===== src/rtl/multiplier_pipelined_param_if.sv =====
// Operand/result handshake bundle for multiplier_pipelined_param.
//   master : issue side (drives operands, tag, out_ready; sees in_ready and results)
//   slave  : multiplier side (accepts operands, returns r/out_tag with out_valid)
// Signals:
//   in_valid/in_ready   operand beat handshake
//   a, b                WIDTH-bit operands
//   is_signed           1 = two's-complement operands for this beat
//   in_tag              opaque tag returned with the result
//   out_valid/out_ready result handshake
//   r                   2*WIDTH-bit product
//   out_tag             tag of the result
interface multiplier_pipelined_param_if #(
    parameter int unsigned WIDTH     = 32,
    parameter int unsigned TAG_WIDTH = 4
);
    logic                   in_valid;
    logic                   in_ready;
    logic [WIDTH-1:0]       a;
    logic [WIDTH-1:0]       b;
    logic                   is_signed;
    logic [TAG_WIDTH-1:0]   in_tag;
    logic                   out_valid;
    logic                   out_ready;
    logic [2*WIDTH-1:0]     r;
    logic [TAG_WIDTH-1:0]   out_tag;

    modport master (
        output in_valid, a, b, is_signed, in_tag, out_ready,
        input  in_ready, out_valid, r, out_tag
    );

    modport slave (
        input  in_valid, a, b, is_signed, in_tag, out_ready,
        output in_ready, out_valid, r, out_tag
    );
endinterface


===== src/rtl/multiplier_pipelined_param.sv =====
// Three-stage pipelined WIDTH x WIDTH multiplier with per-beat signed/unsigned mode,
// a sideband tag and valid/ready handshakes on both sides.
// Ports:
//   clk    rising-edge clock
//   reset  asynchronous, active-high reset; clears all valid bits and data registers
//   bus    slave modport of multiplier_pipelined_param_if (operands in, product out)
// WIDTH must be even and >= 4; TAG_WIDTH must be >= 1.
// The whole pipe advances as one unit: when the result stage is full and not taken,
// every stage holds (bubbles are not squeezed out).
module multiplier_pipelined_param #(
    parameter int unsigned WIDTH     = 32,
    parameter int unsigned TAG_WIDTH = 4
) (
    input logic                         clk,
    input logic                         reset,
    multiplier_pipelined_param_if.slave bus
);

    localparam int unsigned H  = WIDTH / 2;
    localparam int unsigned W2 = 2 * WIDTH;

    logic adv;

    // Stage 1: captured operands
    logic                 v1_q, v1_d;
    logic [WIDTH-1:0]     a1_q, a1_d;
    logic [WIDTH-1:0]     b1_q, b1_d;
    logic                 s1_q, s1_d;
    logic [TAG_WIDTH-1:0] tag1_q, tag1_d;

    // Stage 2: partial products and signed correction
    logic                 v2_q, v2_d;
    logic [WIDTH-1:0]     ll_q, ll_d;
    logic [WIDTH-1:0]     hl_q, hl_d;
    logic [WIDTH-1:0]     lh_q, lh_d;
    logic [WIDTH-1:0]     hh_q, hh_d;
    logic [W2-1:0]        corr_q, corr_d;
    logic [TAG_WIDTH-1:0] tag2_q, tag2_d;

    // Stage 3: result
    logic                 v3_q, v3_d;
    logic [W2-1:0]        r_q, r_d;
    logic [TAG_WIDTH-1:0] tag3_q, tag3_d;

    logic [H-1:0]     a_lo, a_hi, b_lo, b_hi;
    logic [WIDTH-1:0] corr_sum;
    logic [W2-1:0]    mid, prod;

    assign adv = !v3_q || bus.out_ready;

    always_comb begin : s1_next
        v1_d   = v1_q;
        a1_d   = a1_q;
        b1_d   = b1_q;
        s1_d   = s1_q;
        tag1_d = tag1_q;
        if (adv) begin
            v1_d = bus.in_valid;
            if (bus.in_valid) begin
                a1_d   = bus.a;
                b1_d   = bus.b;
                s1_d   = bus.is_signed;
                tag1_d = bus.in_tag;
            end
        end
    end

    always_comb begin : s2_next
        a_lo     = a1_q[H-1:0];
        a_hi     = a1_q[WIDTH-1:H];
        b_lo     = b1_q[H-1:0];
        b_hi     = b1_q[WIDTH-1:H];
        // Only the low WIDTH bits survive the << WIDTH into a 2*WIDTH result.
        corr_sum = (a1_q[WIDTH-1] ? b1_q : '0) + (b1_q[WIDTH-1] ? a1_q : '0);
        v2_d     = v2_q;
        ll_d     = ll_q;
        hl_d     = hl_q;
        lh_d     = lh_q;
        hh_d     = hh_q;
        corr_d   = corr_q;
        tag2_d   = tag2_q;
        if (adv) begin
            v2_d = v1_q;
            if (v1_q) begin
                ll_d   = {{H{1'b0}}, a_lo} * {{H{1'b0}}, b_lo};
                hl_d   = {{H{1'b0}}, a_hi} * {{H{1'b0}}, b_lo};
                lh_d   = {{H{1'b0}}, a_lo} * {{H{1'b0}}, b_hi};
                hh_d   = {{H{1'b0}}, a_hi} * {{H{1'b0}}, b_hi};
                corr_d = s1_q ? {corr_sum, {WIDTH{1'b0}}} : '0;
                tag2_d = tag1_q;
            end
        end
    end

    always_comb begin : s3_next
        mid    = {{WIDTH{1'b0}}, hl_q} + {{WIDTH{1'b0}}, lh_q};
        // Unsigned product minus the sign correction gives the two's-complement
        // product modulo 2^(2*WIDTH).
        prod   = {hh_q, {WIDTH{1'b0}}} + (mid << H) + {{WIDTH{1'b0}}, ll_q} - corr_q;
        v3_d   = v3_q;
        r_d    = r_q;
        tag3_d = tag3_q;
        if (adv) begin
            v3_d = v2_q;
            // r/out_tag keep their last value across bubbles.
            if (v2_q) begin
                r_d    = prod;
                tag3_d = tag2_q;
            end
        end
    end

    always_ff @(posedge clk or posedge reset) begin
        if (reset) begin
            v1_q   <= 1'b0;
            a1_q   <= '0;
            b1_q   <= '0;
            s1_q   <= 1'b0;
            tag1_q <= '0;
            v2_q   <= 1'b0;
            ll_q   <= '0;
            hl_q   <= '0;
            lh_q   <= '0;
            hh_q   <= '0;
            corr_q <= '0;
            tag2_q <= '0;
            v3_q   <= 1'b0;
            r_q    <= '0;
            tag3_q <= '0;
        end else begin
            v1_q   <= v1_d;
            a1_q   <= a1_d;
            b1_q   <= b1_d;
            s1_q   <= s1_d;
            tag1_q <= tag1_d;
            v2_q   <= v2_d;
            ll_q   <= ll_d;
            hl_q   <= hl_d;
            lh_q   <= lh_d;
            hh_q   <= hh_d;
            corr_q <= corr_d;
            tag2_q <= tag2_d;
            v3_q   <= v3_d;
            r_q    <= r_d;
            tag3_q <= tag3_d;
        end
    end

    assign bus.in_ready  = adv;
    assign bus.out_valid = v3_q;
    assign bus.r         = r_q;
    assign bus.out_tag   = tag3_q;

endmodule


===== src/flat_wrapper.sv =====
// flat-port wrapper written by rule: the top's interface ports become plain ports
module multiplier_pipelined_param_flat 
#(
    parameter int unsigned WIDTH     = 32,
    parameter int unsigned TAG_WIDTH = 4
)
  (clk, reset, bus_in_valid, bus_a, bus_b, bus_is_signed, bus_in_tag, bus_out_ready, bus_in_ready, bus_out_valid, bus_r, bus_out_tag);
  multiplier_pipelined_param_if #(.WIDTH(WIDTH), .TAG_WIDTH(TAG_WIDTH)) bus_i ();
  input logic clk;
  input logic reset;
  input wire logic [$bits(bus_i.in_valid)-1:0] bus_in_valid;
  input wire logic [$bits(bus_i.a)-1:0] bus_a;
  input wire logic [$bits(bus_i.b)-1:0] bus_b;
  input wire logic [$bits(bus_i.is_signed)-1:0] bus_is_signed;
  input wire logic [$bits(bus_i.in_tag)-1:0] bus_in_tag;
  input wire logic [$bits(bus_i.out_ready)-1:0] bus_out_ready;
  output wire logic [$bits(bus_i.in_ready)-1:0] bus_in_ready;
  output wire logic [$bits(bus_i.out_valid)-1:0] bus_out_valid;
  output wire logic [$bits(bus_i.r)-1:0] bus_r;
  output wire logic [$bits(bus_i.out_tag)-1:0] bus_out_tag;
  assign bus_i.in_valid = bus_in_valid;
  assign bus_i.a = bus_a;
  assign bus_i.b = bus_b;
  assign bus_i.is_signed = bus_is_signed;
  assign bus_i.in_tag = bus_in_tag;
  assign bus_i.out_ready = bus_out_ready;
  assign bus_in_ready = bus_i.in_ready;
  assign bus_out_valid = bus_i.out_valid;
  assign bus_r = bus_i.r;
  assign bus_out_tag = bus_i.out_tag;
  multiplier_pipelined_param #(.WIDTH(WIDTH), .TAG_WIDTH(TAG_WIDTH)) u_core (.clk(clk), .reset(reset), .bus(bus_i));
endmodule

===== config.mk =====
export PLATFORM = ihp-sg13g2
export DESIGN_NAME = multiplier_pipelined_param_flat
export DESIGN_NICKNAME = d
export VERILOG_FILES = /design/src/rtl/multiplier_pipelined_param_if.sv /design/src/rtl/multiplier_pipelined_param.sv /design/src/flat_wrapper.sv
export SDC_FILE = /design/constraint.sdc
export NUM_CORES = 2
export LEC_CHECK = 0
export BUFFER_PORTS_ARGS = -buffer_cell sg13g2_buf_2
export CORE_UTILIZATION = 56
export DETAILED_ROUTE_END_ITERATION = 8
export PLACE_DENSITY = 0.75
export SLEW_MARGIN = 20
export SYNTH_ARGS = -nofsm -noshare
export SYNTH_HDL_FRONTEND = slang
export SYNTH_SLANG_ARGS = --single-unit

===== constraint.sdc =====
create_clock -name clk -period 5.76 [get_ports clk]
set_input_delay 0 -clock clk [delete_from_list [all_inputs] [get_ports clk]]
set_output_delay 0 -clock clk [all_outputs]
set_load 0.01 [all_outputs]

==> results.md <==
* Antenna Violating Nets Remaining at 0
* Initial antenna violation count at 2
* Post-DP HPWL at ~230000 um
* Setup violators final at 0
* Port buffer count at 142
* Critical path launch point: u_core.b1_q[18]
* Register bit total from synthesis at about 300
* Clock latency on the worst-skew pair at just over 300 ps
* P&R area growth vs syn at -0.0578%
* First-pass GRT wire length at between 400000 and 500000 um
* Commonest non-fill, non-tap cells in the layout: nand2_1 (1832), xnor2_1 (1560), o21ai_1 (1063)
* # Taps at 0
* RSZ-0062 raised after global routing: true
* Total CTS buffers at 47
* Most used cell, CP: xnor2_1
* Final max-slew violation count at 0
* Area of the multi-input gates at 86600 sq um
* Clk sinks at between 300 and 400
* DR WL/cell at ~27 um
* Max-fanout violation count at 0
* Commonest non-fill, non-tap cell in the layout: nand2_1
* H-tree levels at 3
* WS Path Type: flop to flop
* Final Hold Viols at 0
* CP Capture Type: flop
* Setup TNS at 0 ps
* Worst reg2reg path depth at 33
* Flip-flop and latch area at 14900 sq um
* Routed Wire Length at 273000 um
* Die Wd at about 480 um
* Status: complete, no violations
* Gr ovfl total at 0
* Die height at between 400 and 500 um
* Period utilization at 0.943
* 1st-iter DRT viols at 5134
* Root Driver: buf_16
* Die area at 235000 sq um
* GRT Resource Usage Total at 0.145
* Vias/cell at 6.48
* Mean Syn Cell Area at roughly 11 sq um
* Final net count at about 10000
* CP Launch Type: flop
* Crit Reg-Reg Startpoint: u_core.b1_q[18]
* Maximum clock insertion buffer count at 3
* Mapped Cells at 10100
* Flop2flop setup slack at 330 ps
* Crit path DAT at approximately 5600 ps
* Slowest cell on crit path: buf_1
* Largest net degree at the start of global routing at 9
* Max_cap viols at 0
* CP required at 5930 ps
* Initial core utilization at 0.565
* Seq/Total Area, Yosys at 0.132
* Synth unique cells at 36
* Fmax achieved at approximately 0.18 GHz
* Crit path time final at 5430 ps
* Hold Path Class: primary input to async pin
* Mapped Area at around 110000 sq um
* Mapped Nets at about 10000
* Fill cell count at between 10000 and 15000
* Worst-path clk slew at approximately 20 ps
* Core Rows at roughly 120
* Router iterations before antenna repair at 6
* Final core occ at 0.565
* Total I/O pin count at 143
* YS warnings at 1
* Pre-CTS setup slack at between 200 and 250 ps
* CTS tree: done
* Worst Path Max Fanout at 8
* Via count at 64500
* Final Wtd Congestion at approximately 0.55
* Setup WS post-layout at 327 ps
* RR Endpoint: u_core.hh_q[29]
* Core Box Area at approximately 200000 sq um
* Worst slew margin at 0.655
* Fraction of layout cells with a size suffix above 1 at 0.0326
* Slowest stage delay, CP at 280 ps
* Least-Margin Pin Slew at around 860 ps
* Post-route DRC at 0
* Fin Clk Skew at ~26 ps
* Vias in the first global route at roughly 60000
-- sequential cells by signal, summed over array words and instances, names as in the netlist --
| signal | cells |
|---|---|
| u_core.v2_q | 1 |
| u_core.corr_q | 32 |
| u_core.hl_q | 32 |
| u_core.lh_q | 32 |
| u_core.bus.out_valid | 1 |
| u_core.bus.out_tag | 4 |
| u_core.s1_q | 1 |
| u_core.a1_q | 32 |
| u_core.tag2_q | 4 |
| u_core.hh_q | 32 |
| u_core.b1_q | 32 |
| u_core.ll_q | 32 |
| u_core.bus.r | 64 |
| u_core.v1_q | 1 |
| u_core.tag1_q | 4 |
-- cells in the mapped netlist, drive strengths merged --
cell type,instances,share of area
nand2,1844,0.12
nor3,98,0.0081
nand2b,231,0.019
nor4,32,0.0034
mux2,163,0.026
nor2b,182,0.015
or3,16,0.0018
a21o,190,0.021
nand3b,39,0.0044
a221oi,93,0.012
or4,8,0.0010
o21ai,1063,0.085
xor2,472,0.061
inv,257,0.012
xnor2,1560,0.20
nand3,170,0.014
dfrbpq,304,0.13
nand4,81,0.0078
a22oi,147,0.014
and2,364,0.029
buf,1131,0.090
and3,36,0.0040
and4,16,0.0021
or2,330,0.026
nor2,719,0.046
a21oi,562,0.046
-- cells by family (layout without fill, tap and decap cells) --
logic type | Yosys count | in the layout | synth area share
AO/OA/AOI/OAI | 2055 | 2055 | 0.178
XOR/XNOR | 2032 | 2032 | 0.261
buffers and inverters | 1388 | 1229 | 0.103
flip-flops | 304 | 304 | 0.132
multiplexers | 163 | 163 | 0.0262
other | 0 | 1 | 0
AND/OR/NAND/NOR | 4166 | 4166 | 0.300
-- metal layers --
metal / track usage / routed length [um] / vias to the layer above
Metal4: 0.0120 / 22500 / 95
Metal2: 0.324 / 121000 / 29200
Metal3: 0.248 / 128000 / 2899
Metal5: 0.00180 / 1760 / -
Metal1: - / - / 32300
-- per-stage QoR --
step	hold WS [ps]	std cells	area, sq um
finish	232	9950	113000
global route	168	9949	113000
CTS	161	9884	112000
detailed placement	193	9765	109000
global placement	192	9765	109000
floorplan	131	10100	113000
-- cell type report --
class	count	share of cell area
timing repair buffer	923	0.0697
multi-input combinational	8416	0.766
clock buffer	49	0.0197
sequential	304	0.132
antenna	1	0.0000482
inverter	257	0.0124
-- what timing repair did --
item                       4_1_cts  5_1_grt
setup endpoints to repair        0       21
hold buffers                    70        0
resized for setup                0       39
hold endpoints to repair        72        0
setup buffers                    0       65
-- how the worst max path moves through the flow --
stage	depth (start not counted)	endpoint	slack [ps]
6_report	33	u_core.hh_q[29]	330
5_1_grt	40	u_core.lh_q[31]	-80
4_1_cts	33	u_core.hh_q[29]	200
3_5_place_dp	33	u_core.hh_q[29]	210
3_3_place_gp	38	u_core.lh_q[30]	400
2_1_floorplan	1	u_core.a1_q[0]	430
-- critical path: cells and delay by family, from the launching register on --
kind,cells,cell delay [ps]
AOI/OAI and AO/OA,14,1870
xor gates and xnor gates,9,1530
and+or+nand+nor,7,870
buffers and inverters,3,790
DFF,1,260
Power is left out: the tool's default activity adds up to more than one toggle a clock period on the data nets, which glitch-free logic cannot reach.
